===== config.mk =====
export PLATFORM = ihp-sg13g2
export DESIGN_NAME = taillight_sequencer
export DESIGN_NICKNAME = d
export VERILOG_FILES = /design/src/rtl/taillight_pkg.sv /design/src/rtl/taillight_sequencer_step_tick_gen.sv /design/src/rtl/taillight_sequencer.sv
export SDC_FILE = /design/constraint.sdc
export NUM_CORES = 1
export LEC_CHECK = 0
export BUFFER_PORTS_ARGS = -buffer_cell sg13g2_buf_4
export CAP_MARGIN = 20
export CORE_ASPECT_RATIO = 1.2
export CORE_MARGIN = 20
export CORE_UTILIZATION = 45
export DETAILED_ROUTE_END_ITERATION = 8
export GPL_ROUTABILITY_DRIVEN = 1
export PLACE_DENSITY = 0.66
export SYNTH_ARGS = -nofsm -noshare
export SYNTH_HDL_FRONTEND = slang
export SYNTH_HIERARCHICAL = 1
export SYNTH_SLANG_ARGS = --single-unit

===== constraint.sdc =====
create_clock -name in_clock -period 1.5 [get_ports in_clock]
set_input_delay 0.15 -clock in_clock [delete_from_list [all_inputs] [get_ports in_clock]]
set_output_delay 0.15 -clock in_clock [all_outputs]
set_load 0.1 [all_outputs]

===== src/rtl/taillight_pkg.sv =====
// Shared types and lamp patterns for the Thunderbird-style taillight sequencer.
package taillight_pkg;

    typedef enum logic [3:0] {
        IDLE,
        L1,
        L2,
        L3,
        R1,
        R2,
        R3,
        HAZ_ON,
        HAZ_OFF
    } state_t;

    typedef enum logic [1:0] {
        NONE,
        LEFT,
        RIGHT,
        HAZ
    } req_t;

    localparam logic [2:0] LAMP_OFF = 3'b000;
    localparam logic [2:0] LAMP_1   = 3'b001;
    localparam logic [2:0] LAMP_2   = 3'b011;
    localparam logic [2:0] LAMP_3   = 3'b111;

    function automatic logic [2:0] left_pattern(input state_t s);
        case (s)
            L1:      left_pattern = LAMP_1;
            L2:      left_pattern = LAMP_2;
            L3:      left_pattern = LAMP_3;
            HAZ_ON:  left_pattern = LAMP_3;
            default: left_pattern = LAMP_OFF;
        endcase
    endfunction

    function automatic logic [2:0] right_pattern(input state_t s);
        case (s)
            R1:      right_pattern = LAMP_1;
            R2:      right_pattern = LAMP_2;
            R3:      right_pattern = LAMP_3;
            HAZ_ON:  right_pattern = LAMP_3;
            default: right_pattern = LAMP_OFF;
        endcase
    endfunction

endpackage


===== src/rtl/taillight_sequencer_step_tick_gen.sv =====
// Step-rate enable generator: one-cycle tick every DIVIDE cycles while running.
module step_tick_gen #(
    parameter int DIVIDE = 1000000,
    parameter int CNT_W  = $clog2(DIVIDE)
) (
    input  logic in_clock,
    input  logic reset,
    input  logic run,
    output logic tick
);

    localparam logic [CNT_W-1:0] LAST = CNT_W'(DIVIDE - 1);

    logic [CNT_W-1:0] count;

    assign tick = (count == LAST);

    // A step that has started always runs to its tick, even if run drops,
    // so a short request glitch still produces exactly one tick.
    always_ff @(posedge in_clock) begin
        if (reset) begin
            count <= '0;
        end else if (tick) begin
            count <= '0;
        end else if (run || (count != '0)) begin
            count <= count + CNT_W'(1);
        end
    end

endmodule


===== src/rtl/taillight_sequencer.sv =====
// Six-lamp Thunderbird taillight sequencer paced by an internal step tick.
// Optional brake override is enabled with `define TAILLIGHT_BRAKE_EN.
module taillight_sequencer
    import taillight_pkg::*;
#(
    parameter int DIVIDE = 1000000
) (
    input  logic       in_clock,
    input  logic       reset,
    input  logic       left_req,
    input  logic       right_req,
    input  logic       hazard_req,
`ifdef TAILLIGHT_BRAKE_EN
    input  logic       brake_req,
`endif
    output logic [2:0] lamp_l,
    output logic [2:0] lamp_r,
    output logic       step_tick
);

    localparam int CNT_W = $clog2(DIVIDE);

    state_t     state_q;
    state_t     state_d;
    req_t       req;
    logic       run;
    logic [2:0] lamp_l_q;
    logic [2:0] lamp_r_q;

    always_comb begin
        req = NONE;
        if (hazard_req || (left_req && right_req)) begin
            req = HAZ;
        end else if (left_req) begin
            req = LEFT;
        end else if (right_req) begin
            req = RIGHT;
        end
    end

    assign run = !((state_q == IDLE) && (req == NONE));

    step_tick_gen #(
        .DIVIDE (DIVIDE),
        .CNT_W  (CNT_W)
    ) u_tick (
        .in_clock (in_clock),
        .reset    (reset),
        .run      (run),
        .tick     (step_tick)
    );

    always_comb begin
        state_d = state_q;
        if (step_tick) begin
            case (state_q)
                IDLE: begin
                    case (req)
                        LEFT:    state_d = L1;
                        RIGHT:   state_d = R1;
                        HAZ:     state_d = HAZ_ON;
                        default: state_d = IDLE;
                    endcase
                end
                L1:      state_d = (req == HAZ) ? HAZ_ON : (req == LEFT)  ? L2 : IDLE;
                L2:      state_d = (req == HAZ) ? HAZ_ON : (req == LEFT)  ? L3 : IDLE;
                L3:      state_d = (req == HAZ) ? HAZ_ON : IDLE;
                R1:      state_d = (req == HAZ) ? HAZ_ON : (req == RIGHT) ? R2 : IDLE;
                R2:      state_d = (req == HAZ) ? HAZ_ON : (req == RIGHT) ? R3 : IDLE;
                R3:      state_d = (req == HAZ) ? HAZ_ON : IDLE;
                HAZ_ON:  state_d = HAZ_OFF;
                HAZ_OFF: state_d = (req == HAZ) ? HAZ_ON : IDLE;
                default: state_d = IDLE;
            endcase
        end
    end

    // Lamps are registered from the next state so they change on the step edge.
    always_ff @(posedge in_clock) begin
        if (reset) begin
            state_q  <= IDLE;
            lamp_l_q <= LAMP_OFF;
            lamp_r_q <= LAMP_OFF;
        end else begin
            state_q  <= state_d;
            lamp_l_q <= left_pattern(state_d);
            lamp_r_q <= right_pattern(state_d);
        end
    end

`ifdef TAILLIGHT_BRAKE_EN
    logic left_seq;
    logic right_seq;

    assign left_seq  = (state_q == L1) || (state_q == L2) || (state_q == L3);
    assign right_seq = (state_q == R1) || (state_q == R2) || (state_q == R3);

    // Brake lights every side that is not showing a turn sequence.
    assign lamp_l = lamp_l_q | ((brake_req && !left_seq)  ? LAMP_3 : LAMP_OFF);
    assign lamp_r = lamp_r_q | ((brake_req && !right_seq) ? LAMP_3 : LAMP_OFF);
`else
    assign lamp_l = lamp_l_q;
    assign lamp_r = lamp_r_q;
`endif

endmodule

==> qor.csv, run 1 <==
stage,metric,value,unit
drt,iteration-0 DRC count of the detailed router,125,
timing,number of failing hold endpoints at the final stage,0,
layout,layout cell share with drive strength beyond 1,0.144,
power,net switching power figure,0.000232,W
timing,clk_skew,0.00807,ns
floorplanning,area inside the core boundary,0.00619,sq mm
critical_path,kind of end point of the critical path,flip-flop,
timing,Max Fclk,690,MHz
critical_path,critical path launch point type,flip-flop,
logic_synthesis,number of unique standard cell types used by synthesis,31,
critical_path,required time worst endpoint,1.59,ns
layout,synth-to-layout area growth,24.1,%
power,share of total power in combinational logic,0.034,
worst_hold_path,class of the worst hold path,primary input to flip-flop,
drt,post-detailed-route DRC marker count,0,
run_status,status,finished clean,
clock_tree,hold-fix buffers at CTS,0,
logic_synthesis,most frequently used cell type in the post-synthesis netlist,sg13g2_dfrbpq_1,
placed_design,global placer's final weighted congestion,0.453,
critical_path,reg-to-reg critical path startpoint,u_tick/count[2],
timing,final setup TNS,0,ns
drt,antenna violation net count after detailed routing,0,
layout,# fillers,349,
floorplanning,overall die area,0.0149,sq mm
global_route,via count of the first global-routing pass,1342,
timing,worst max-slew margin expressed relative to the limit,0.855,
drt,number of detailed-route iterations in the first pass,4,
drt,Metal2 layer wirelength in the final routing,2.98,mm
drt,wire per inst,19.2,microns
worst_hold_path,instance count along the most critical hold path,2,
timing,Final Max Tran Viols,0,
drt,Via Count,1455,
worst_hold_path,worst-case hold path end point,state_q[1],
logic_synthesis,Most used DFF post-synth,sg13g2_dfrbpq_1,
power,fraction of power spent switching nets,0.145,
timing,final setup violating endpoints,0,
global_route,maximum number of pins on one net before global-route repair,9,
clock_tree,CTS tree,built,
timing,Final period util,0.966,
drt,total length of routed Metal3 wires,1.76,mm
power,leakage component of the power,166,nW
global_route,first-pass GRT wire length,7.88,mm
logic_synthesis,count of warnings emitted by yosys,4,
critical_path,critical-path maximum fanout,5,
power,power density of the placed cells,428,mW/mm^2
floorplanning,number of core rows,22,
logic_synthesis,post-synthesis instance total,183,
logic_synthesis,flop and latch count out of synthesis,30,
critical_path,worst flop-to-flop path endpoint,lamp_r[1],
floorplanning,io pins,12,
logic_synthesis,fraction of post-synthesis cell area in the top cell type by area,0.488,
floorplanning,initial core utilization,0.487,
floorplanning,width of the die,115,microns
drt,Final Routed Wirelength,5.06,mm
clock_tree,insertion delay of the later-clocked pin in the worst-skew pair,0.22,ns
critical_path,reg2reg setup slack,0.05,ns
power,Internal Pwr Total,0.00137,W
critical_path,"Arr. time, crit path",1.54,ns
critical_path,Setup Crit Path Kind,flip-flop to flip-flop,
layout,finished layout cell area,0.00374,sq mm
clock_tree,number of buffers added by the clock tree synthesis step,9,
clock_tree,Longest Clk Path Bufs,2,
floorplanning,die boundary height,130,microns
layout,final core utilization,0.604,
power,peak ir drop on the vdd network,0.00348,V
drt,number of vias per cell after detailed routing,5.53,
drt,top sig layer,Metal4,
clock_tree,clock root cell,sg13g2_buf_4,
clock_tree,Clock Sink Count,30,
logic_synthesis,leading area contributor after synthesis,sg13g2_dfrbpq_1,
logic_synthesis,leading cell types by count after synthesis,"30 x sg13g2_dfrbpq_1, 29 x sg13g2_nor2_1, 11 x sg13g2_xnor2_1, 10 x sg13g2_nor4_1",
global_route,GRT Resource Usage Total,0.0498,
global_route,global-route congestion overflow total,0,
floorplanning,number of well-tap cells placed,0,
timing,setup repair after global routing missed its margin,yes,
clock_tree,H-Tree Depth,3,
logic_synthesis,Netlist Area Pre-Place,0.00301,sq mm
placed_design,cell area after placement,0.00342,sq mm
timing,Hold Slack,0.0828,ns
critical_path,Worst Reg-to-Reg Cells,9,
drt,amount of wire on Metal4 after detailed routing,318,microns
global_route,antenna violations before repair,0,
clock_tree,Clock transition at path regs,0.04,ns
job,max-capacitance violation count,0,
placed_design,Post-DP HPWL,3.81,mm
logic_synthesis,mean area per synthesized cell,16.4,sq um
timing,max-fanout violation count,0,
power,Clk pwr share,0.280,
critical_path,beginning of the critical path,u_tick/count[2],
timing,"Min Clock Period, post-route",1.45,ns
logic_synthesis,biggest area contributors in the synthesized netlist,"sg13g2_dfrbpq_1 49%, sg13g2_nor2_1 7.0%, sg13g2_xnor2_1 5.3%, sg13g2_nor4_1 3.6%, sg13g2_nand4_1 2.9%",
layout,net count of the finished layout,264,
logic_synthesis,sequential share of the synthesized area,0.488,
worst_hold_path,Hold Crit Start,reset,
placed_design,buffers added on ports,11,
power,sequential share of power,0.686,
timing,transition time at the pin with the least slew margin,0.363,ns
layout,Antenna Diode Count,0,
==> power by group through the flow <==
stage,clock network [W],logic (W),registers [W]
final,0.000447,0.0000545,0.00110
after global routing,0.000495,0.0000632,0.00110
after CTS,0.000460,0.0000459,0.00110
after detailed placement,0,0.0000455,0.00111
after global placement,0,0.0000446,0.00111
after floorplan,0,0.0000329,0.00111
==> area by class of cell <==
cell class,count,area (sq um),share of cell area
Sequential cell,30,1480,0.396
Multi-Input combinational cell,136,1410,0.378
Inverter,9,50.8,0.0136
Clock buffer,13,160,0.0427
Timing Repair Buffer,43,406,0.109
Tie cell,30,218,0.0583
Clock inverter,2,10.9,0.00291
==> flip-flops by register name, indices dropped and copies added (netlist names) <==
| register | flops |
|---|---|
| u_tick/count | 20 |
| state_q | 4 |
| lamp_l | 3 |
| lamp_r | 3 |
==> stage by stage <==
step | worst slack (ns) | power, W | instances
after floorplan | -0.193 | 0.00114 | 211
after global placement | 0.101 | 0.00116 | 231
after detailed placement | 0.0469 | 0.00116 | 231
after CTS | 0.0348 | 0.00161 | 246
after global routing | -0.0270 | 0.00166 | 263
final | 0.0516 | 0.00160 | 263
==> cell usage in the layout (no fill, tap or decap), drive strengths merged, types with 9 or more instances in the layout <==
master	instances
nor4	12
nor2	30
tiehi	30
nand2	9
xnor2	11
buf	56
inv	11
dfrbpq	30
==> worst max-delay path, cell delays in order (launching register included) <==
cell and delay, ns:
sg13g2_dfrbpq_2 0.20, sg13g2_and4_2 0.22, sg13g2_nand4_1 0.18, sg13g2_nor2_2 0.12, sg13g2_inv_2 0.07, sg13g2_buf_1 0.07, sg13g2_a22oi_1 0.08, sg13g2_o21ai_1 0.15
sg13g2_or2_1 0.16, sg13g2_a21oi_1 0.07
==> routing by layer <==
metal,GRT usage,vias to the layer above
Metal1,-,781
Metal2,0.143,621
Metal3,0.0657,53
Metal4,0,0
Metal5,0,-
==> logic make-up (layout without fill, tap and decap cells) <==
kind of cell              after synthesis  in the layout  synth area share
other                                   2             30           0.00482
DFF                                    30             30             0.488
muxes                                   1              1           0.00603
xor gates and xnor gates               16             16            0.0772
AOI/OAI and AO/OA                      21             21            0.0723
buffers and inverters                  15             67            0.0476
and+or+nand+nor                        98             98             0.304
==> how the worst max path moves through the flow <==
| stage | to | slack [ns] | cells after the start |
|---|---|---|---|
| 3_3_place_gp | lamp_l[0] | 0.10 | 9 |
| 4_1_cts | lamp_l[0] | 0.03 | 9 |
| 6_report | lamp_r[1] | 0.05 | 9 |
| 2_1_floorplan | lamp_l[0] | -0.19 | 9 |
| 3_5_place_dp | lamp_l[0] | 0.05 | 9 |
| 5_1_grt | lamp_l[0] | -0.03 | 10 |
==> what timing repair did <==
action | in CTS | in global routing
gates resized for setup | 0 | 5
setup endpoints to repair | 0 | 8
setup buffers | 0 | 17
Note: power is estimated with default switching activity, not from simulation.
==> inputs of run 2 (changes only) <==
PLACE_DENSITY = default   (was 0.66)
PLACE_DENSITY_LB_ADDON = 0.1   (was default)
==> run 2 against run 1 <==
  * Non-clock buffer count down 4
  * Critical path depth down 4
  * Hold slack better by 0.0058 ns
  * Critical endpoint is now step_tick
==> qor.csv, run 2 (synthesis gave the netlist of run 1 again) <==
stage,metric,value,unit
clock_tree,Clock transition at path regs,0.04,ns
power,share of total power in combinational logic,0.035,
clock_tree,H-Tree Depth,3,
drt,number of vias per cell after detailed routing,5.40,
global_route,first-pass GRT wire length,7.91,mm
timing,final setup TNS,0,ns
drt,Via Count,1405,
global_route,antenna violations before repair,0,
drt,post-detailed-route DRC marker count,0,
timing,clk_skew,0.00525,ns
drt,number of detailed-route iterations in the first pass,4,
layout,fin cells,260,
power,Clk pwr share,0.286,
placed_design,placement-stage worst setup slack,0.0772,ns
power,Internal Pwr Total,0.00137,W
clock_tree,Longest Clk Path Bufs,2,
layout,final core utilization,0.599,
floorplanning,io pins,12,
clock_tree,CTS tree,built,
floorplanning,die boundary height,130,microns
layout,most frequent standard cell in the layout excluding fill and tap cells,sg13g2_buf_1,
placed_design,total instance count after detailed placement,230,
critical_path,critical path launch point type,flip-flop,
power,fraction of power spent switching nets,0.148,
clock_tree,Clock Sink Count,30,
floorplanning,area inside the core boundary,0.00619,sq mm
timing,transition time at the pin with the least slew margin,0.234,ns
worst_hold_path,class of the worst hold path,primary input to flip-flop,
global_route,global-route congestion overflow total,0,
global_route,via count of the first global-routing pass,1353,
layout,Antenna Diode Count,0,
timing,max-fanout violation count,0,
power,power density of the placed cells,435,mW/mm^2
global_route,GRT Resource Usage Total,0.0502,
critical_path,required time worst endpoint,1.35,ns
drt,antenna violation net count after detailed routing,0,
floorplanning,number of well-tap cells placed,0,
floorplanning,overall die area,0.0149,sq mm
critical_path,critical-path maximum fanout,4,
timing,"crit path setup slack, layout",0.0992,ns
critical_path,Setup Crit Path Kind,flip-flop to output pin,
layout,max FFs per register,20,
layout,layout cell share with drive strength beyond 1,0.142,
worst_hold_path,instance count along the most critical hold path,2,
layout,area occupied by multi-input gates,0.00142,sq mm
placed_design,global placer's final weighted congestion,0.453,
critical_path,crit path cell chain,"and4_2, nand4_1, nor2_2, buf_2, buf_4",
drt,Final Routed Wirelength,5.03,mm
critical_path,critical path's largest stage delay,0.20,ns
timing,Final period util,0.934,
power,peak ir drop on the vdd network,0.00220,V
layout,area used by sequential logic in the layout,0.00148,sq mm
timing,number of failing hold endpoints at the final stage,0,
critical_path,family of cells with the greatest summed delay on the critical path,simple AND/OR/NAND/NOR gates,
floorplanning,number of core rows,22,
power,leakage component of the power,171,nW
drt,wire per inst,19.3,microns
layout,net count of the finished layout,260,
timing,"Min Clock Period, post-route",1.40,ns
drt,iteration-0 DRC count of the detailed router,163,
power,Total Power Consumption,0.00161,W
critical_path,Slowest cell on crit path,sg13g2_dfrbpq_2,
layout,Top reg by flops,u_tick/count,
clock_tree,clock root cell,sg13g2_buf_4,
critical_path,Worst Reg-to-Reg Cells,8,
layout,synth-to-layout area growth,23.1,%
global_route,maximum number of pins on one net before global-route repair,9,
timing,Final Max Tran Viols,0,
floorplanning,width of the die,115,microns
clock_tree,number of buffers added by the clock tree synthesis step,9,
critical_path,Crit path buffers/inverters,2,
critical_path,kind of end point of the critical path,output pin,
timing,worst max-slew margin expressed relative to the limit,0.907,
floorplanning,initial core utilization,0.487,
run_status,status,finished clean,
power,sequential share of power,0.679,
placed_design,Post-DP HPWL,3.67,mm
layout,largest registers in the final layout,"u_tick/count x20, state_q x4",
placed_design,buffers added on ports,11,
timing,Max Fclk,714,MHz
critical_path,"Arr. time, crit path",1.25,ns
power,net switching power figure,0.000239,W
job,max-capacitance violation count,0,
clock_tree,insertion delay of the later-clocked pin in the worst-skew pair,0.22,ns
timing,final setup violating endpoints,0,
layout,"leading cell types in the layout, fill and taps excluded","32 x sg13g2_buf_1, 30 x sg13g2_tiehi, 27 x sg13g2_nor2_1, 25 x sg13g2_dfrbpq_1, 20 x sg13g2_buf_4",
layout,# fillers,337,
critical_path,number of cells on the critical path,5,
clock_tree,hold-fix buffers at CTS,0,
run 2: per-layer routing:
layer	track usage	wire length, microns
Metal4	0.000986	220
Metal3	0.0667	1780
Metal2	0.143	3030
Metal5	0	0
run 2: metrics by stage:
stage | area [sq um] | hold slack (ns)
after floorplan | 3240 | 0.203
after global placement | 3410 | 0.287
after detailed placement | 3410 | 0.293
after CTS | 3590 | 0.0804
after global routing | 3710 | 0.0718
final | 3710 | 0.0886
run 2: area by class of cell:
| cell class | instances | area share |
|---|---|---|
| clock inverters | 2 | 0.00294 |
| multi-input cells | 136 | 0.382 |
| repair buffers | 39 | 0.0984 |
| flip-flops and latches | 30 | 0.399 |
| clock buffers | 14 | 0.0450 |
| inverters | 9 | 0.0137 |
| tie cells | 30 | 0.0587 |
run 2: worst register-to-register path, stage by stage (launching register included):
cell,delay (ns)
sg13g2_dfrbpq_2,0.20
sg13g2_and4_2,0.20
sg13g2_nand4_1,0.18
sg13g2_nor2_2,0.15
sg13g2_inv_2,0.08
sg13g2_a221oi_1,0.19
sg13g2_nand2b_1,0.13
sg13g2_nor2_2,0.08
sg13g2_o21ai_1,0.07
run 2: final timing paths:
| kind | endpoint | slack, ns | from |
|---|---|---|---|
| max | step_tick | 0.1 | u_tick/count[2] |
| min reg2reg | u_tick/count[0] | 0.27 | u_tick/count[0] |
| min | state_q[1] | 0.09 | reset |
| max reg2reg | lamp_l[0] | 0.1 | u_tick/count[2] |
run 2: power groups by stage:
stage	Sequential [W]	Combinational [W]	Clock, W
after floorplan	0.00111	0.0000329	0
after global placement	0.00111	0.0000440	0
after detailed placement	0.00111	0.0000454	0
after CTS	0.00110	0.0000457	0.000475
after global routing	0.00110	0.0000638	0.000506
final	0.00110	0.0000571	0.000461
run 2: what timing repair did:
item	CTS	global route
setup buffers	0	14
endpoints found under the setup margin	0	8
gates resized for setup	0	4
==> inputs of run 3 (changes only) <==
CORE_MARGIN = 25   (was 20)
CTS_CLUSTER_DIAMETER = 200   (was default)
SETUP_SLACK_MARGIN = 0.3   (was default)
==> run 3 against run 2 <==
  * Fmax decreased by 0.54%
  * Global-route usage fell by 0.60 points
  * Sequential share of layout area shrank 1.5 points
  * Largest cell class unchanged
  * Highest routed layer unchanged
==> qor.csv, run 3 (synthesis gave the netlist of run 1 again) <==
stage,metric,value,unit
power,sequential share of power,0.681,
clock_tree,insertion delay of the later-clocked pin in the worst-skew pair,0.22,ns
critical_path,crit path cell chain,"nor4_2, nand4_1, nor2_2, buf_8, nand2b_1, a21oi_2, nand2b_1, nand3b_1, o21ai_1",
critical_path,critical path's largest stage delay,0.21,ns
timing,Final Max Tran Viols,0,
layout,largest registers in the final layout,"u_tick/count x20, state_q x4",
timing,worst max-slew margin expressed relative to the limit,0.902,
placed_design,buffers added on ports,11,
drt,wire per inst,20.3,microns
clock_tree,clock root cell,sg13g2_buf_4,
clock_tree,Longest Clk Path Bufs,2,
layout,synth-to-layout area growth,28.0,%
layout,max FFs per register,20,
drt,Metal2 layer wirelength in the final routing,3.34,mm
critical_path,reg-to-reg critical path startpoint,u_tick/count[15],
placed_design,total instance count after detailed placement,232,
power,net switching power figure,0.000234,W
timing,number of failing hold endpoints at the final stage,0,
worst_hold_path,worst-case hold path end point,state_q[1],
power,peak ir drop on the vdd network,0.00295,V
layout,# fillers,357,
layout,net count of the finished layout,265,
global_route,antenna violations before repair,0,
global_route,global-route congestion overflow total,0,
global_route,Metal4 usage in global routing,0.000799,
worst_hold_path,class of the worst hold path,primary input to flip-flop,
floorplanning,overall die area,0.0174,sq mm
timing,Final period util,0.939,
clock_tree,number of buffers added by the clock tree synthesis step,9,
floorplanning,die boundary height,140,microns
clock_tree,Clock transition at path regs,0.04,ns
layout,final core utilization,0.599,
power,share of total power in combinational logic,0.035,
power,Internal Pwr Total,0.00138,W
drt,total length of routed Metal3 wires,1.78,mm
clock_tree,Clock Sink Count,30,
layout,most frequent standard cell in the layout excluding fill and tap cells,sg13g2_tiehi,
placed_design,Post-DP HPWL,3.94,mm
worst_hold_path,Hold Crit Start,reset,
critical_path,critical-path maximum fanout,4,
layout,Antenna Diode Count,0,
critical_path,reg2reg setup slack,0.09,ns
run_status,status,finished clean,
critical_path,kind of end point of the critical path,flip-flop,
layout,layout cell share with drive strength beyond 1,0.211,
global_route,via count of the first global-routing pass,1393,
timing,"Min Clock Period, post-route",1.41,ns
power,fraction of power spent switching nets,0.145,
global_route,maximum number of pins on one net before global-route repair,9,
drt,Final Routed Wirelength,5.38,mm
job,max-capacitance violation count,0,
floorplanning,initial core utilization,0.468,
layout,area used by sequential logic in the layout,0.00148,sq mm
floorplanning,area inside the core boundary,0.00643,sq mm
drt,antenna violation net count after detailed routing,0,
critical_path,worst flop-to-flop path endpoint,lamp_l[0],
drt,iteration-0 DRC count of the detailed router,100,
global_route,GRT Resource Usage Total,0.0442,
worst_hold_path,instance count along the most critical hold path,2,
critical_path,cell mode on critical path,sg13g2_nand2b_1,
layout,"leading cell types in the layout, fill and taps excluded","30 x sg13g2_tiehi, 28 x sg13g2_buf_1, 25 x sg13g2_nor2_1, 24 x sg13g2_dfrbpq_1, 20 x sg13g2_buf_4",
layout,area occupied by multi-input gates,0.00148,sq mm
critical_path,Setup Crit Path Kind,flip-flop to flip-flop,
timing,clk_skew,0.00944,ns
global_route,global-route Metal3 utilization,0.0528,
drt,post-detailed-route DRC marker count,0,
layout,fin cells,265,
floorplanning,width of the die,125,microns
timing,transition time at the pin with the least slew margin,0.246,ns
drt,number of vias per cell after detailed routing,5.59,
critical_path,"Arr. time, crit path",1.50,ns
timing,setup repair after global routing missed its margin,yes,
critical_path,Slowest cell on crit path,sg13g2_dfrbpq_1,
placed_design,global placer's final weighted congestion,0.485,
clock_tree,hold-fix buffers at CTS,0,
global_route,most utilized layer in the global route result,Metal2,
drt,amount of wire on Metal4 after detailed routing,259,microns
global_route,first-pass GRT wire length,8.56,mm
clock_tree,H-Tree Depth,3,
drt,number of detailed-route iterations in the first pass,4,
timing,final setup violating endpoints,0,
floorplanning,number of core rows,23,
layout,Top reg by flops,u_tick/count,
clock_tree,CTS tree,built,
power,Clk pwr share,0.284,
power,power density of the placed cells,418,mW/mm^2
timing,max-fanout violation count,0,
drt,Via Count,1481,
floorplanning,io pins,12,
timing,Max Fclk,710,MHz
global_route,GR Layer Usage Metal2,0.133,
critical_path,required time worst endpoint,1.59,ns
critical_path,critical path launch point type,flip-flop,
floorplanning,number of well-tap cells placed,0,
critical_path,Worst Reg-to-Reg Cells,9,
power,leakage component of the power,177,nW
run 3: cell type report:
cell class / count / share of cell area
multi-input cells: 136 / 0.384
inverters: 9 / 0.0132
clock buffers: 14 / 0.0433
clock inverters: 2 / 0.00283
repair buffers: 44 / 0.116
tie cells: 30 / 0.0565
flip-flops and latches: 30 / 0.384
run 3: timing repair:
| item | 4_1_cts | 5_1_grt |
|---|---|---|
| endpoints found under the setup margin | 29 | 30 |
| pin swaps | 11 | 7 |
| setup buffers | 10 | 7 |
| resized for setup | 7 | 17 |
run 3: metrics by stage:
step	area, sq um	hold WS [ns]	setup TNS (ns)	setup slack [ns]	total power, W
after floorplan	3240	0.203	-1.09	-0.193	0.00114
after global placement	3420	0.292	0	0.0908	0.00116
after detailed placement	3420	0.305	0	0.0533	0.00116
after CTS	3710	0.0802	0	0.127	0.00162
after global routing	3850	0.0678	-0.00138	-0.000904	0.00167
final	3850	0.0936	0	0.0915	0.00161
run 3: routing by layer:
metal | share of wire | up-vias
Metal1 | - | 787
Metal2 | 0.62 | 646
Metal3 | 0.33 | 48
Metal4 | 0.048 | 0
Metal5 | 0 | -
run 3: how the worst max path moves through the flow:
stage                     startpoint        end  slack (ns)
floorplan            u_tick/count[2]  lamp_l[0]       -0.19
global placement     u_tick/count[2]  lamp_l[0]        0.09
detailed placement   u_tick/count[2]  lamp_l[0]        0.05
CTS                 u_tick/count[12]  lamp_l[0]        0.13
global route        u_tick/count[12]  step_tick     -0.0009
finish              u_tick/count[15]  lamp_l[0]        0.09
run 3: power groups by stage:
stage	clock network, W	registers, W	logic (W)
floorplan	0	0.00111	0.0000329
global placement	0	0.00111	0.0000439
detailed placement	0	0.00111	0.0000442
CTS	0.000470	0.00110	0.0000517
global route	0.000511	0.00110	0.0000639
finish	0.000457	0.00110	0.0000571
run 3: worst max-delay path, delay by kind of cell (launching register included):
kind,cells,cell delay (ns)
buf+inv,1,0.11
compound gates,2,0.15
simple gates,6,0.80
flops,1,0.21
